<file path="config.mk">
export PLATFORM = ihp-sg13g2
export DESIGN_NAME = tm1638_spi_rx
export DESIGN_NICKNAME = d
export VERILOG_FILES = /design/src/rtl/tm1638_spi_rx.sv
export SDC_FILE = /design/constraint.sdc
export NUM_CORES = 1
export LEC_CHECK = 0
export BUFFER_PORTS_ARGS = -buffer_cell sg13g2_buf_4
export CAP_MARGIN = 10
export CORE_UTILIZATION = 50
export DETAILED_ROUTE_END_ITERATION = 12
export PLACE_DENSITY = 0.84
export REMOVE_ABC_BUFFERS = 1
export SYNTH_ARGS = -nofsm -noshare
export SYNTH_HDL_FRONTEND = slang
export SYNTH_SLANG_ARGS = --single-unit
</file>
<file path="constraint.sdc">
create_clock -name i_Clk -period 1.7 [get_ports i_Clk]
set_input_delay 0.255 -clock i_Clk [delete_from_list [all_inputs] [get_ports i_Clk]]
set_output_delay 0.255 -clock i_Clk [all_outputs]
set_load 0.01 [all_outputs]
</file>
<file path="src/rtl/tm1638_spi_rx.sv">
// rtl/tm1638_spi_rx.sv - TM1638 3-wire serial receiver (display-controller end of the link)
// Optional input glitch filter: define TM1638_SPI_RX_GLITCH_FILTER_EN.
module tm1638_spi_rx #(
  parameter int SYNC_STAGES = 2,
  parameter int MAX_BYTES   = 17
) (
  input  logic       i_Clk,
  input  logic       i_Rst,
  input  logic       i_SPI_Stb,
  input  logic       i_SPI_Clk,
  input  logic       i_SPI_Dio,
  output logic [7:0] o_Data,
  output logic       o_Data_Valid,
  output logic       o_Data_First,
  input  logic       i_Data_Ack,
  output logic       o_Frame_End,
  output logic       o_Error,
  output logic       o_Overrun,
  output logic [1:0] o_Diag_State,
  output logic [4:0] o_Diag_Count
);

  typedef enum logic [1:0] {
    IDLE    = 2'd0,
    CMD     = 2'd1,
    DATA    = 2'd2,
    DISCARD = 2'd3
  } state_t;

  localparam logic [4:0] MAX_CNT = 5'(MAX_BYTES);

  state_t                 state;
  logic [SYNC_STAGES-1:0] stb_sync;
  logic [SYNC_STAGES-1:0] clk_sync;
  logic [SYNC_STAGES-1:0] dio_sync;
  logic                   stb_s;
  logic                   clk_s;
  logic                   dio_s;
  logic                   stb_q;
  logic                   clk_q;
  logic                   clk_rise;
  logic                   stb_rise;
  logic                   stb_fall;
  logic [7:0]             shift;
  logic [2:0]             bit_cnt;
  logic [4:0]             byte_cnt;
  logic                   load_pend;
  logic                   pend_first;

  // Preset to 1 so a reset never fabricates a bus edge.
  always_ff @(posedge i_Clk or negedge i_Rst) begin
    if (!i_Rst) begin
      stb_sync <= '1;
      clk_sync <= '1;
      dio_sync <= '1;
    end else begin
      stb_sync <= {stb_sync[SYNC_STAGES-2:0], i_SPI_Stb};
      clk_sync <= {clk_sync[SYNC_STAGES-2:0], i_SPI_Clk};
      dio_sync <= {dio_sync[SYNC_STAGES-2:0], i_SPI_Dio};
    end
  end

`ifdef TM1638_SPI_RX_GLITCH_FILTER_EN
  logic stb_f;
  logic clk_f;
  logic dio_f;

  // The last two synchroniser stages are consecutive samples; update only when they agree.
  always_ff @(posedge i_Clk or negedge i_Rst) begin
    if (!i_Rst) begin
      stb_f <= 1'b1;
      clk_f <= 1'b1;
      dio_f <= 1'b1;
    end else begin
      if (stb_sync[SYNC_STAGES-1] == stb_sync[SYNC_STAGES-2]) stb_f <= stb_sync[SYNC_STAGES-1];
      if (clk_sync[SYNC_STAGES-1] == clk_sync[SYNC_STAGES-2]) clk_f <= clk_sync[SYNC_STAGES-1];
      if (dio_sync[SYNC_STAGES-1] == dio_sync[SYNC_STAGES-2]) dio_f <= dio_sync[SYNC_STAGES-1];
    end
  end

  assign stb_s = stb_f;
  assign clk_s = clk_f;
  assign dio_s = dio_f;
`else
  assign stb_s = stb_sync[SYNC_STAGES-1];
  assign clk_s = clk_sync[SYNC_STAGES-1];
  assign dio_s = dio_sync[SYNC_STAGES-1];
`endif

  always_ff @(posedge i_Clk or negedge i_Rst) begin
    if (!i_Rst) begin
      stb_q <= 1'b1;
      clk_q <= 1'b1;
    end else begin
      stb_q <= stb_s;
      clk_q <= clk_s;
    end
  end

  assign clk_rise = clk_s & ~clk_q;
  assign stb_rise = stb_s & ~stb_q;
  assign stb_fall = ~stb_s & stb_q;

  always_ff @(posedge i_Clk or negedge i_Rst) begin
    if (!i_Rst) begin
      state        <= IDLE;
      shift        <= 8'd0;
      bit_cnt      <= 3'd0;
      byte_cnt     <= 5'd0;
      load_pend    <= 1'b0;
      pend_first   <= 1'b0;
      o_Data       <= 8'd0;
      o_Data_Valid <= 1'b0;
      o_Data_First <= 1'b0;
      o_Frame_End  <= 1'b0;
      o_Error      <= 1'b0;
      o_Overrun    <= 1'b0;
    end else begin
      o_Frame_End <= 1'b0;
      o_Error     <= 1'b0;
      o_Overrun   <= 1'b0;
      load_pend   <= 1'b0;

      if (o_Data_Valid && i_Data_Ack) o_Data_Valid <= 1'b0;

      // A completed byte lands one cycle after its 8th bit; an ack in this cycle frees the slot.
      if (load_pend) begin
        o_Data       <= shift;
        o_Data_First <= pend_first;
        o_Data_Valid <= 1'b1;
        o_Overrun    <= o_Data_Valid && !i_Data_Ack;
      end

      case (state)
        IDLE: begin
          if (stb_fall) begin
            state    <= CMD;
            bit_cnt  <= 3'd0;
            byte_cnt <= 5'd0;
            shift    <= 8'd0;
          end
        end
        CMD, DATA: begin
          if (stb_rise) begin
            o_Frame_End <= 1'b1;
            o_Error     <= (bit_cnt != 3'd0);
            bit_cnt     <= 3'd0;
            state       <= IDLE;
          end else if (clk_rise) begin
            if (byte_cnt == MAX_CNT) begin
              o_Error <= 1'b1;
              state   <= DISCARD;
            end else begin
              shift[bit_cnt] <= dio_s;
              bit_cnt        <= bit_cnt + 3'd1;
              if (bit_cnt == 3'd7) begin
                byte_cnt   <= byte_cnt + 5'd1;
                load_pend  <= 1'b1;
                pend_first <= (state == CMD);
                state      <= DATA;
              end
            end
          end
        end
        DISCARD: begin
          if (stb_rise) begin
            o_Frame_End <= 1'b1;
            o_Error     <= (bit_cnt != 3'd0);
            bit_cnt     <= 3'd0;
            state       <= IDLE;
          end
        end
        default: state <= IDLE;
      endcase
    end
  end

  assign o_Diag_State = state;
  assign o_Diag_Count = byte_cnt;

endmodule

</file>
# [Word level (Yosys, flattened, before mapping)]
# Cells that the tools add are included.
[totals] ff_bits=41 latchBits=0 ram_bits=0 romBits=0 in_bits=6 out_inout_bits=20 wordCells=100 n_memories=0
[classes] n_addsub=2 mul=0 div=0 order_cmp=2 eq_ne=14 shifts=0 mux=42 bitwise=8 reduce_logical=15
[ops] cell="8-bit 2-to-1 mux" count=4
[ops] cell="5-bit 2-to-1 mux" count=5
[ops] cell="8-bit case mux with 2 select lines" count=1
[ops] cell="1-bit 2-to-1 mux" count=15
[ops] cell="3-bit 2-to-1 mux" count=5
[ops] cell="2-bit 2-to-1 mux" count=6
[ops] cell="2-bit != test (second input constant)" count=6
[ops] cell="5-bit case mux with 2 select lines" count=1
[ops] cell="5-bit AND reduction" count=2
[ops] cell="3-bit case mux with 3 select lines" count=1
[ops] cell="8-bit bitwise mux" count=1
[ops] cell="4-bit AND reduction" count=2
[ops] cell="3-bit != test (second input constant)" count=2
[ops] cell="2-bit case mux with 3 select lines" count=1
[ops] cell="6-bit AND reduction" count=1
[ops] cell="5-bit by 1-bit adder with 5-bit output (second input constant)" count=1
[ops] cell="5-bit == test (second input constant)" count=1
[ops] cell="1-bit inverter" count=5
[ops] cell="2-bit == test (second input constant)" count=2
[ops] cell="3-bit by 4-bit less-than comparator with 1-bit output (second input constant)" count=1
[ops] cell="4-bit != test (second input constant)" count=1
[ops] cell="2-bit nonzero test" count=2
[ops] cell="3-bit by 1-bit adder with 3-bit output (second input constant)" count=1
[ops] cell="1-bit bitwise AND" count=3
[ops] cell="other kinds (11)" count=13

# [Logic depth before layout (Yosys ltp)]
# Gate-level depths: netlist of the first run.
[depth] ltp_word=9 ltp_mapped=6 ltp_nobuf=4

# [Least setup slack after synthesis of the first run]
# Ideal clock, no wire load.
[synth_timing] path_type="register -> register" from="register state[0], in the netlist o_Diag_State[0]" to="register byte_cnt[4], in the netlist o_Diag_Count[4]" setup_ps=128 t_arrival_ps=1068 required_ps=1572 setup_slack_ps=504 stages_incl_launch_ff=7 n_path_buf=2 synth_period_minus_slack_ps=1196 cell_sequence="dfrbpq_1 -> buf_8 -> xnor2_1 -> nor3_2 -> buf_2 -> nand4_1 -> a22oi_1"
[synth_via] elab_chain_cells=4 word_cells_on_any_way=12 classes_between="eq/ne (7); mux (1); reduce/logical (4)"
[synth_lines] item="start, declared" line_no="32" text="state_t state;"
[synth_lines] item="start signal, assigned" line_no="106" text="state <= IDLE;"
[synth_lines] item="start signal, assigned" line_no="137" text="state <= CMD;"
[synth_lines] item="start signal, assigned" line_no="148" text="state <= IDLE;"
[synth_lines] item="2-bit by 1-bit == test with 1-bit output / 2-bit == test (equally long branches)" line_no="134" text="case (state)"
[synth_lines] item="2-bit OR reduction" line_no="134"
[synth_lines] item="2-bit != test (no source line) / 2-bit nonzero test (equally long branches)"
[synth_lines] item="6-bit AND reduction (no source line)"
[synth_lines] item="end signal, assigned" line_no="157" text="byte_cnt <= byte_cnt + 5'd1;"
[synth_lines] item="end, declared" line_no="46" text="logic [4:0] byte_cnt;"
# Parallel ways exist; a longest one is shown, timed or not.
# A chain may end at the register's enable or synchronous reset.

# [Worst setup path after layout of the first run]
# Same ends and word-level chain as after synthesis.

==> flow_summary_export.csv, run 1 <==
group,metric,value,unit
logic_synthesis,synth-simple-area-share,0.2245,
routing,drc,0,
global_routing,grt_max_degree,9,
timing,fmax,721.5,MHz
power_and_ir_drop,p_leak,202.2,nW
timing,finalMaxSlewViolations,0,
floorplanning,start_util,0.5226,
logic_synthesis,synth_mux_area_frac,0.05831,
cts,cts_resized,0,
worst_setup_path,end_kind,"flip-flop",
placement,detailedPlacementHpwl,4.767,mm
status,status,"finished clean",
cells_and_area,area_delta_synth_final,14.48,%
cts,cts_buffer_depth,2,
cts,cts_made_buffers,9,
cells_and_area,final_cell_area,4275,um^2
global_routing,grt_first_pass_wirelength,10.43,mm
power_and_ir_drop,cellPowerDensity,577.6,nW/um^2
floorplanning,fp.dieW,121.4,um
timing,clock-skew-final,0.004459,ns
routing,wl_per_cell,24.23,um
timing,setup_viol,0,
floorplanning,design.core.area,7145,um^2
floorplanning,fp.dieH,121.4,um
timing,fin_crit_sh,0.8153,
logic_synthesis,synth-compound-area-share,0.1035,
routing,via_count,1595,
logic_synthesis,synth_comb_area_leader,"simple AND/OR/NAND/NOR gates",
cts,ctsHoldBuffers,0,
placement,port-buffer-count,25,
floorplanning,rows,22,
worst_setup_path,start_kind,"flip-flop",
cells_and_area,final_cell_mix,"41 x dfrbpq_1, 34 x buf_4, 30 x inv_1",
routing,drtPass1Iterations,4,
floorplanning,pin_count,26,
placement,routabilityCongestion,0.4553,
power_and_ir_drop,p_total,2.469,mW
logic_synthesis,syn_inst,210,
timing,relSlewSlack,0.8485,
hold_path,min_path_type,"in2reg",
cells_and_area,layout_commonest_cell,"dfrbpq_1",
worst_setup_path,worstPathArrival,1.49,ns
cells_and_area,drive_gt1_frac,0.1401,
timing,fanout_violations,0,
cells_and_area,finalNonFillerCells,257,
placement,dp_cells,241,
floorplanning,taps,0,
run,drv_cap,0,
cts,clock_latency,0.23,ns
worst_setup_path,worst_ep_required_time,1.80,ns
routing,route.metal3.wl,2.693,mm
timing,hold_violations,0,
floorplanning,design.die.area,14740,um^2
global_routing,grt_pass1_vias,1700,
worst_setup_path,critPathMaxFanout,8,
global_routing,use_metal3,0.1008,
routing,vias_per_cell,6.206,
routing,metal4_length,195,um
logic_synthesis,avgSynthCellArea,17.78,um^2
cts,htreeDepth,3,
global_routing,globalRoute.totalOverflow,0,
cts,clk_pin_slew,0.04,ns
timing,setup_tns,0,ns
routing,first_iter_violations,151,
logic_synthesis,ys_seq_elements,41,
cts,clock-sinks,41,
timing,layout_min_cycle_time,1.386,ns
worst_setup_path,crit_slowest_cell,"xnor2_1",
cts,root_buffer,"buf_4",
worst_setup_path,rr_worst_depth,5,
worst_setup_path,path_cells,"xnor2_1 -> nor3_2 -> buf_1 -> nand4_1 -> a22oi_1",
routing,wl_metal2,3.338,mm
global_routing,grt_use_metal2,0.1593,
logic_synthesis,synthXorXnorAreaFrac,0.007775,
global_routing,grt_use_total,0.06375,
worst_setup_path,crit_type,"reg2reg",
global_routing,use_metal4,0.001939,
cts,cts_tree,"built",
logic_synthesis,synth_cell_types,26,
hold_path,hold_depth,2,
timing,worst_pin_slew,0.3799,ns
global_routing,antenna_found_initial,0,
global_routing,grt_busiest_layer,"Metal2",
placement,place_area,4106,um^2
timing,rsz0062_at_grt,"false",
routing,routed_wl,6.228,mm
worst_setup_path,cpPeakStageDelay,0.28,ns
timing,hold_ws,0.1416,ns
routing,postRouteAntennaNets,0,
power_and_ir_drop,ir_worst_vdd,3676,uV
logic_synthesis,ys_seq_area_frac,0.5379,
logic_synthesis,synth_area,3734,um^2
cells_and_area,antenna_cells,0,
logic_synthesis,yosys_warnings,1,
cells_and_area,nNetsFinal,258,
cts,postCtsSetupRepairBufs,0,
[through the flow]
stage                       util  setup slack (ns)
after floorplan                -            0.1362
after global placement    0.5747            0.4040
after detailed placement  0.5747            0.3295
after CTS                 0.5983            0.3333
after global routing      0.5983            0.2109
final                     0.5983            0.3141
[cells in the mapped netlist]
library cell,instances,area [um^2]
and4_1,2,29.03
nand2_1,9,65.32
a21oi_1,9,81.65
inv_1,23,125.2
nor3_1,4,36.29
nor2_1,12,87.09
a22oi_1,5,54.24
buf_1,10,72.58
nand4_1,7,76.20
nor3_2,1,16.33
nor2b_1,6,54.43
xnor2_1,1,14.52
mux2_1,12,217.7
xor2_1,1,14.52
a21o_1,1,12.70
buf_2,1,9.072
nor4_2,1,21.77
buf_8,2,47.17
a221oi_1,12,174.2
or2_1,1,9.072
nand2b_1,2,18.14
o21ai_1,7,63.50
and2_1,7,63.50
nand3b_1,17,215.9
dfrbpq_1,41,2009
nand3_1,16,145.2
[cells by family (layout without fill, tap and decap cells)]
family                 count (synthesis)  after routing
multiplexers                          12             12
buffers and inverters                 36             83
flip-flops                            41             41
AO/OA/AOI/OAI                         34             34
AND/OR/NAND/NOR                       85             85
XOR/XNOR                               2              2
[power breakdown]
group          internal [mW]  switching [mW]
clock network          0.206           0.218
logic                  0.211           0.226
registers               1.52          0.0912
[critical path, delay by kind of cell, from the launching register on]
family	cells	cell delay, ns
and+or+nand+nor	2	0.42
xor gates and xnor gates	1	0.28
DFF	1	0.27
buffers and inverters	1	0.19
AOI/OAI and AO/OA	1	0.10
[final timing paths]
check | from | to | slack (ns)
setup / recovery | o_Diag_State[0] | o_Diag_Count[4] | 0.31
hold / removal | i_SPI_Stb | stb_sync[0] | 0.14
setup reg to reg | o_Diag_State[0] | o_Diag_Count[4] | 0.31
hold reg to reg | dio_sync[0] | dio_sync[1] | 0.20
max in group asynchronous | i_Rst | clk_sync[1] | 1.18
min in group asynchronous | i_Rst | clk_q | 0.23
[registers in the layout (all words and copies together), names as in the netlist, 2 cells and up]
name and cells:
o_Diag_Count 5, o_Data 8, o_Diag_State 2, shift 8, dio_sync 2, clk_sync 2
stb_sync 2, bit_cnt 3
[per-layer routing]
layer   share of wire  vias up
Metal5              0        -
Metal4          0.031        0
Metal3           0.43       39
Metal2           0.54      692
Metal1              -      864
[final cells by class]
class                      count  area, um^2
clock buffer                   9       130.6
clock inverter                 7       38.10
fill                         376        2870
inverter                      23       125.2
multi-input combinational    133        1471
sequential                    41        2009
timing repair buffer          44       500.8
Power figures use the tool's default switching activity.
==> run 2: changes to the inputs <==
--- a/config.mk
+++ b/config.mk
@@ -9,7 +9,7 @@
 export CAP_MARGIN = 10
 export CORE_UTILIZATION = 50
 export DETAILED_ROUTE_END_ITERATION = 12
-export PLACE_DENSITY = 0.84
+export PLACE_DENSITY = 0.87
 export REMOVE_ABC_BUFFERS = 1
 export SYNTH_ARGS = -nofsm -noshare
 export SYNTH_HDL_FRONTEND = slang
==> constraint.sdc (replaced) <==
create_clock -name i_Clk -period 1.2 [get_ports i_Clk]
set_input_delay 0.18 -clock i_Clk [delete_from_list [all_inputs] [get_ports i_Clk]]
set_output_delay 0.18 -clock i_Clk [all_outputs]
set_load 0.01 [all_outputs]
==> run 2 against run 1 <==
Compared with the run above:
- via count rose by 8.3%
- register-to-register slack got worse by 0.25 ns
- clock skew rose by 0.0011 ns
- total power rose by 43%
- critical path depth did not move
==> flow_summary_export.csv, run 2 (synthesis gave the netlist of run 1 again) <==
group,metric,value,unit
cells_and_area,finalNonFillerCells,274,
floorplanning,design.core.area,7145,um^2
floorplanning,rows,22,
cells_and_area,final_cell_mix,"41 x dfrbpq_1, 34 x buf_4, 29 x buf_1",
cts,ctsHoldBuffers,0,
worst_setup_path,worst_ep_required_time,1.31,ns
cts,htreeDepth,3,
cts,cts_buffer_depth,2,
power_and_ir_drop,p_leak,198.0,nW
floorplanning,taps,0,
cells_and_area,antenna_cells,0,
timing,fin_crit_sh,0.9483,
worst_setup_path,crit_slowest_cell,"nor4_2",
timing,layout_min_cycle_time,1.138,ns
floorplanning,fp.dieH,121.4,um
cts,cts_made_buffers,9,
worst_setup_path,cpPeakStageDelay,0.31,ns
cells_and_area,seq_area,2009,um^2
hold_path,min_path_type,"in2reg",
global_routing,grt_pass1_vias,1677,
power_and_ir_drop,ir_worst_vdd,5649,uV
placement,port-buffer-count,25,
routing,first_iter_violations,268,
cts,root_buffer,"buf_4",
timing,clock-skew-final,0.005513,ns
status,status,"finished clean",
routing,via_count,1727,
timing,worst_pin_slew,0.3101,ns
global_routing,globalRoute.totalOverflow,0,
cells_and_area,area_delta_synth_final,18.42,%
cells_and_area,layout_commonest_cell,"dfrbpq_1",
worst_setup_path,worstPathArrival,1.24,ns
timing,relSlewSlack,0.8763,
cells_and_area,multi_input_area,1479,um^2
routing,drtPass1Iterations,4,
cts,cts_tree,"built",
routing,postRouteAntennaNets,0,
global_routing,grt_max_degree,9,
floorplanning,design.die.area,14740,um^2
routing,wl_metal2,3.379,mm
placement,routabilityCongestion,0.4549,
timing,fmax,878.8,MHz
cts,clock_latency,0.23,ns
worst_setup_path,critPathMaxFanout,5,
cells_and_area,final_util,0.6188,
timing,finalMaxSlewViolations,0,
routing,vias_per_cell,6.303,
global_routing,grt_use_total,0.06777,
timing,hold_violations,0,
routing,drc,0,
cells_and_area,drive_gt1_frac,0.1715,
routing,route.metal3.wl,2.810,mm
timing,rsz0062_at_grt,"false",
floorplanning,start_util,0.5226,
worst_setup_path,crit_type,"reg2reg",
worst_setup_path,end_kind,"flip-flop",
cts,clock-sinks,41,
placement,dp_cells,255,
floorplanning,fp.dieW,121.4,um
routing,routed_wl,6.620,mm
floorplanning,pin_count,26,
cts,clk_pin_slew,0.04,ns
cells_and_area,nNetsFinal,275,
timing,setup_tns,0,ns
timing,setup_viol,0,
worst_setup_path,path_cells,"xnor2_1 -> nor4_2 -> buf_1 -> nand3_1 -> nand3b_1",
run,drv_cap,0,
placement,detailedPlacementHpwl,4.996,mm
worst_setup_path,start_kind,"flip-flop",
routing,metal4_length,430,um
routing,wl_per_cell,24.16,um
power_and_ir_drop,p_total,3.529,mW
power_and_ir_drop,cellPowerDensity,798.1,nW/um^2
global_routing,grt_first_pass_wirelength,10.82,mm
global_routing,antenna_found_initial,0,
cells_and_area,fillers,356,
timing,fanout_violations,0,
## run 2: cell types whose count changed in the layout (fill, tap and decap cells not counted), sizes merged
cell,previous run,this run
buf,53,70
## run 2: final timing paths
| check | start | to | slack [ns] | cells past startpoint |
|---|---|---|---|---|
| min in group asynchronous | i_Rst | shift[6] | 0.16 | 1 |
| setup / recovery | o_Diag_State[1] | shift[6] | 0.06 | 5 |
| hold / removal | i_SPI_Stb | stb_sync[0] | 0.07 | 2 |
| hold reg to reg | dio_sync[0] | dio_sync[1] | 0.20 | 0 |
| max in group asynchronous | i_Rst | o_Diag_State[1] | 0.74 | 2 |
| setup reg to reg | o_Diag_State[1] | shift[6] | 0.06 | 5 |
## run 2: repair_timing
action	4_1_cts	5_1_grt
setup buffers	0	3
gates resized for setup	0	9
endpoints found under the setup margin	0	14
## run 2: final cells by class
cell class | instances | area share
Clock buffer | 9 | 0.02954
Timing Repair Buffer | 61 | 0.1440
Inverter | 23 | 0.02913
Sequential cell | 41 | 0.4542
Clock inverter | 7 | 0.008617
Multi-Input combinational cell | 133 | 0.3344
## run 2: metal layers
| layer | share of wire | up-vias | track usage |
|---|---|---|---|
| Metal1 | - | 904 | - |
| Metal2 | 0.51 | 759 | 0.1851 |
| Metal3 | 0.42 | 64 | 0.09654 |
| Metal4 | 0.065 | 0 | 0 |
| Metal5 | 0 | - | 0 |
## run 2: power by group
group          switching, mW  total [mW]  internal, mW
logic                  0.334       0.650         0.316
clock network          0.317       0.610         0.293
registers              0.122        2.27          2.15
## run 2: metrics by stage
stage / hold WS (ns) / worst slack, ns / area [um^2]
2_1_floorplan: 0.1836 / -0.3638 / 3605
3_3_place_gp: 0.1848 / 0.09982 / 4209
3_5_place_dp: 0.1863 / 0.05817 / 4209
4_1_cts: 0.05727 / 0.02342 / 4378
5_1_grt: 0.04383 / 0.008806 / 4422
6_report: 0.06996 / 0.06207 / 4422
## run 2: critical path, delay by kind of cell, from the launching register on
kind / cells / cell delay [ns]
AND/OR/NAND/NOR: 3 / 0.47
flip-flops: 1 / 0.19
buffers and inverters: 1 / 0.18
XOR/XNOR: 1 / 0.18
==> run 3: changes to the inputs <==
--- a/config.mk
+++ b/config.mk
@@ -5,12 +5,12 @@
 export SDC_FILE = /design/constraint.sdc
 export NUM_CORES = 1
 export LEC_CHECK = 0
+export ABC_AREA = 1
 export BUFFER_PORTS_ARGS = -buffer_cell sg13g2_buf_4
 export CAP_MARGIN = 10
 export CORE_UTILIZATION = 50
 export DETAILED_ROUTE_END_ITERATION = 12
-export PLACE_DENSITY = 0.87
-export REMOVE_ABC_BUFFERS = 1
+export PLACE_DENSITY = 0.88
 export SYNTH_ARGS = -nofsm -noshare
 export SYNTH_HDL_FRONTEND = slang
 export SYNTH_SLANG_ARGS = --single-unit
==> run 3 against run 2 <==
Compared with the run above:
- combinational power increased by 49%
- clock skew increased by 0.0019 ns
- sequential power shrank 5%
- highest routed layer unchanged
- cell count shrank 8.4%
- clock power is essentially flat
- sequential cell count unchanged
- sequential share of layout area rose by 4.7 points
- largest power group unchanged
- first-iteration DRC count down 71%
- synthesized area down 8.9%
- critical path depth is 2 higher
==> flow_summary_export.csv, run 3 <==
group,metric,value,unit
power_and_ir_drop,cellPowerDensity,932.7,nW/um^2
worst_setup_path,worstPathArrival,1.23,ns
cts,htreeDepth,3,
global_routing,grt_first_pass_wirelength,8.373,mm
routing,postRouteAntennaNets,0,
floorplanning,rows,21,
floorplanning,design.die.area,13800,um^2
logic_synthesis,synth-compound-area-share,0.02667,
cts,cts_tree,"built",
logic_synthesis,yosys_warnings,1,
timing,setup_viol,0,
worst_setup_path,crit_type,"reg2reg",
routing,drtPass1Iterations,4,
power_and_ir_drop,ir_worst_vdd,6579,uV
global_routing,grt_pass1_vias,1366,
power_and_ir_drop,power_frac_seq,0.579,
timing,rsz0062_at_grt,"true",
floorplanning,taps,0,
timing,layout_min_cycle_time,1.115,ns
timing,fanout_violations,0,
power_and_ir_drop,power.internal,2.710,mW
logic_synthesis,synth_comb_area_leader,"simple AND/OR/NAND/NOR gates",
cells_and_area,final_cell_mix,"45 x nand2_1, 40 x dfrbpq_1, 34 x buf_4",
routing,drc,0,
routing,via_count,1388,
global_routing,grt_use_metal2,0.1509,
logic_synthesis,ys_seq_elements,41,
global_routing,grt_max_degree,9,
logic_synthesis,yosysTopAreaCell,"dfrbpq_1",
cts,root_buffer,"buf_4",
logic_synthesis,synth_nets,202,
cts,ctsHoldBuffers,0,
logic_synthesis,synth_cell_types,21,
logic_synthesis,synth-simple-area-share,0.2821,
power_and_ir_drop,p_leak,179.7,nW
floorplanning,design.core.area,6516,um^2
timing,hold_violations,0,
global_routing,use_metal3,0.08103,
timing,clock-skew-final,0.007400,ns
logic_synthesis,ys_seq_area_frac,0.5904,
power_and_ir_drop,power_frac_comb,0.258,
cts,clock_latency,0.23,ns
floorplanning,start_util,0.5221,
routing,first_iter_violations,79,
logic_synthesis,synthXorXnorAreaFrac,0.008533,
cells_and_area,finalNonFillerCells,251,
timing,worst_pin_slew,0.2378,ns
cts,cts_buffer_depth,2,
cells_and_area,nNetsFinal,252,
routing,routed_wl,5.106,mm
worst_setup_path,start_kind,"flip-flop",
worst_setup_path,end_kind,"flip-flop",
logic_synthesis,synth_area_leaders,"dfrbpq_1 59%, nand2_1 9.6%, mux2_1 4.8%, nand3_1 4.5%, nand2_2 3.8%",
timing,fmax,896.8,MHz
cts,clock-sinks,41,
placement,detailedPlacementHpwl,3.863,mm
logic_synthesis,syn_inst,196,
placement,dp_cells,233,
global_routing,grt_use_total,0.05571,
placement,port-buffer-count,25,
worst_setup_path,worst_ep_required_time,1.31,ns
logic_synthesis,synthFlopType,"dfrbpq_1",
cells_and_area,layout_commonest_cell,"nand2_1",
timing,fin_crit_sh,0.9293,
floorplanning,pin_count,26,
cells_and_area,drive_gt1_frac,0.2072,
global_routing,antenna_found_initial,0,
power_and_ir_drop,p_sw_frac,0.2750,
cts,cts_made_buffers,9,
floorplanning,fp.dieH,117.5,um
routing,wl_per_cell,20.34,um
logic_synthesis,synth_area,3402,um^2
worst_setup_path,critPathMaxFanout,8,
global_routing,grt_busiest_layer,"Metal2",
placement,routabilityCongestion,0.4649,
logic_synthesis,synth_mux_area_frac,0.04800,
cells_and_area,area_delta_synth_final,17.81,%
logic_synthesis,netlist_top_cells_count,"45 x nand2_1, 41 x dfrbpq_1, 17 x nand3_1",
timing,finalMaxSlewViolations,0,
cells_and_area,fillers,340,
logic_synthesis,yosys.area.top_type_share,0.5904,
run,drv_cap,0,
cts,clk_pin_slew,0.05,ns
status,status,"finished clean",
timing,relSlewSlack,0.9052,
logic_synthesis,avgSynthCellArea,17.36,um^2
power_and_ir_drop,power.share.clock,0.163,
logic_synthesis,yosysMostFrequentCell,"nand2_1",
hold_path,min_path_type,"in2reg",
power_and_ir_drop,p_total,3.738,mW
global_routing,use_metal4,0,
power_and_ir_drop,p_sw,1.028,mW
floorplanning,fp.dieW,117.5,um
global_routing,globalRoute.totalOverflow,0,
cells_and_area,antenna_cells,0,
routing,vias_per_cell,5.530,
==> run 3: changes by cell type after synthesis, moves of 8 or more <==
cell,change
nand2_1,+36
a21oi_1,-8
nand2_2,+12
buf_1,-9
a221oi_1,-12
nand3b_1,-17
==> run 3: path summary, 6_finish.rpt <==
check | startpoint | to | slack [ns] | cells past startpoint
setup / recovery | o_Diag_State[1] | o_Diag_Count[4] | 0.08 | 7
min in group asynchronous | i_Rst | load_pend | 0.15 | 1
setup reg to reg | o_Diag_State[1] | o_Diag_Count[4] | 0.08 | 7
max in group asynchronous | i_Rst | bit_cnt[1] | 0.66 | 3
hold / removal | i_SPI_Dio | dio_sync[0] | 0.07 | 2
hold reg to reg | dio_sync[0] | dio_sync[1] | 0.20 | 0
==> run 3: cells by family after synthesis <==
kind of cell,Yosys count
AOI/OAI and AO/OA,10
xor gates and xnor gates,2
buffers and inverters,20
DFF,41
muxes,9
and+or+nand+nor,114
==> run 3: area by class of cell <==
| cell class | count | area (um^2) | area share |
|---|---|---|---|
| clock buffers | 9 | 130.6 | 0.03259 |
| multi-input cells | 135 | 1246 | 0.3110 |
| flip-flops and latches | 41 | 2010 | 0.5016 |
| clock inverters | 7 | 38.10 | 0.009507 |
| inverters | 16 | 87.09 | 0.02173 |
| repair buffers | 43 | 495.3 | 0.1236 |
==> run 3: critical path, stage by stage, from the launching register on <==
cell and delay [ns]:
dfrbpq_1 0.22, nor2_1 0.13, nand2_1 0.08, nor2_1 0.11
nand2b_2 0.17, buf_1 0.15, nand3_1 0.09, nand2_1 0.06
==> run 3: power groups by stage <==
stage | combinational, mW | clock (mW) | sequential, mW
2_1_floorplan | 0.646 | 0 | 2.19
3_3_place_gp | 0.914 | 0 | 2.18
3_5_place_dp | 0.953 | 0 | 2.18
4_1_cts | 0.952 | 0.634 | 2.16
5_1_grt | 1.06 | 0.689 | 2.18
6_report | 0.966 | 0.609 | 2.16
==> run 3: what timing repair did <==
| action | CTS | global route |
|---|---|---|
| setup endpoints to repair | 0 | 14 |
| setup buffers | 0 | 2 |
| gates resized for setup | 0 | 2 |
==> run 3: metal layers <==
layer   share of wire  vias to the layer above  wire length (um)
Metal1              -                      765                 -
Metal4          0.033                        0               167
Metal5              0                        -                 0
Metal2           0.56                      596              2848
Metal3           0.41                       27              2090
==> run 3: per-stage QoR <==
step / setup slack (ns) / setup TNS [ns] / cell area [um^2] / hold slack, ns / utilization
floorplan: 0.1673 / 0 / 3402 / 0.1836 / -
global placement: 0.1177 / 0 / 3819 / 0.1843 / 0.5862
detailed placement: 0.07554 / 0 / 3819 / 0.1842 / 0.5862
CTS: 0.04951 / 0 / 3988 / 0.06101 / 0.6121
global route: -0.002371 / -0.004009 / 4008 / 0.05132 / 0.6151
finish: 0.08489 / 0 / 4008 / 0.07231 / 0.6151
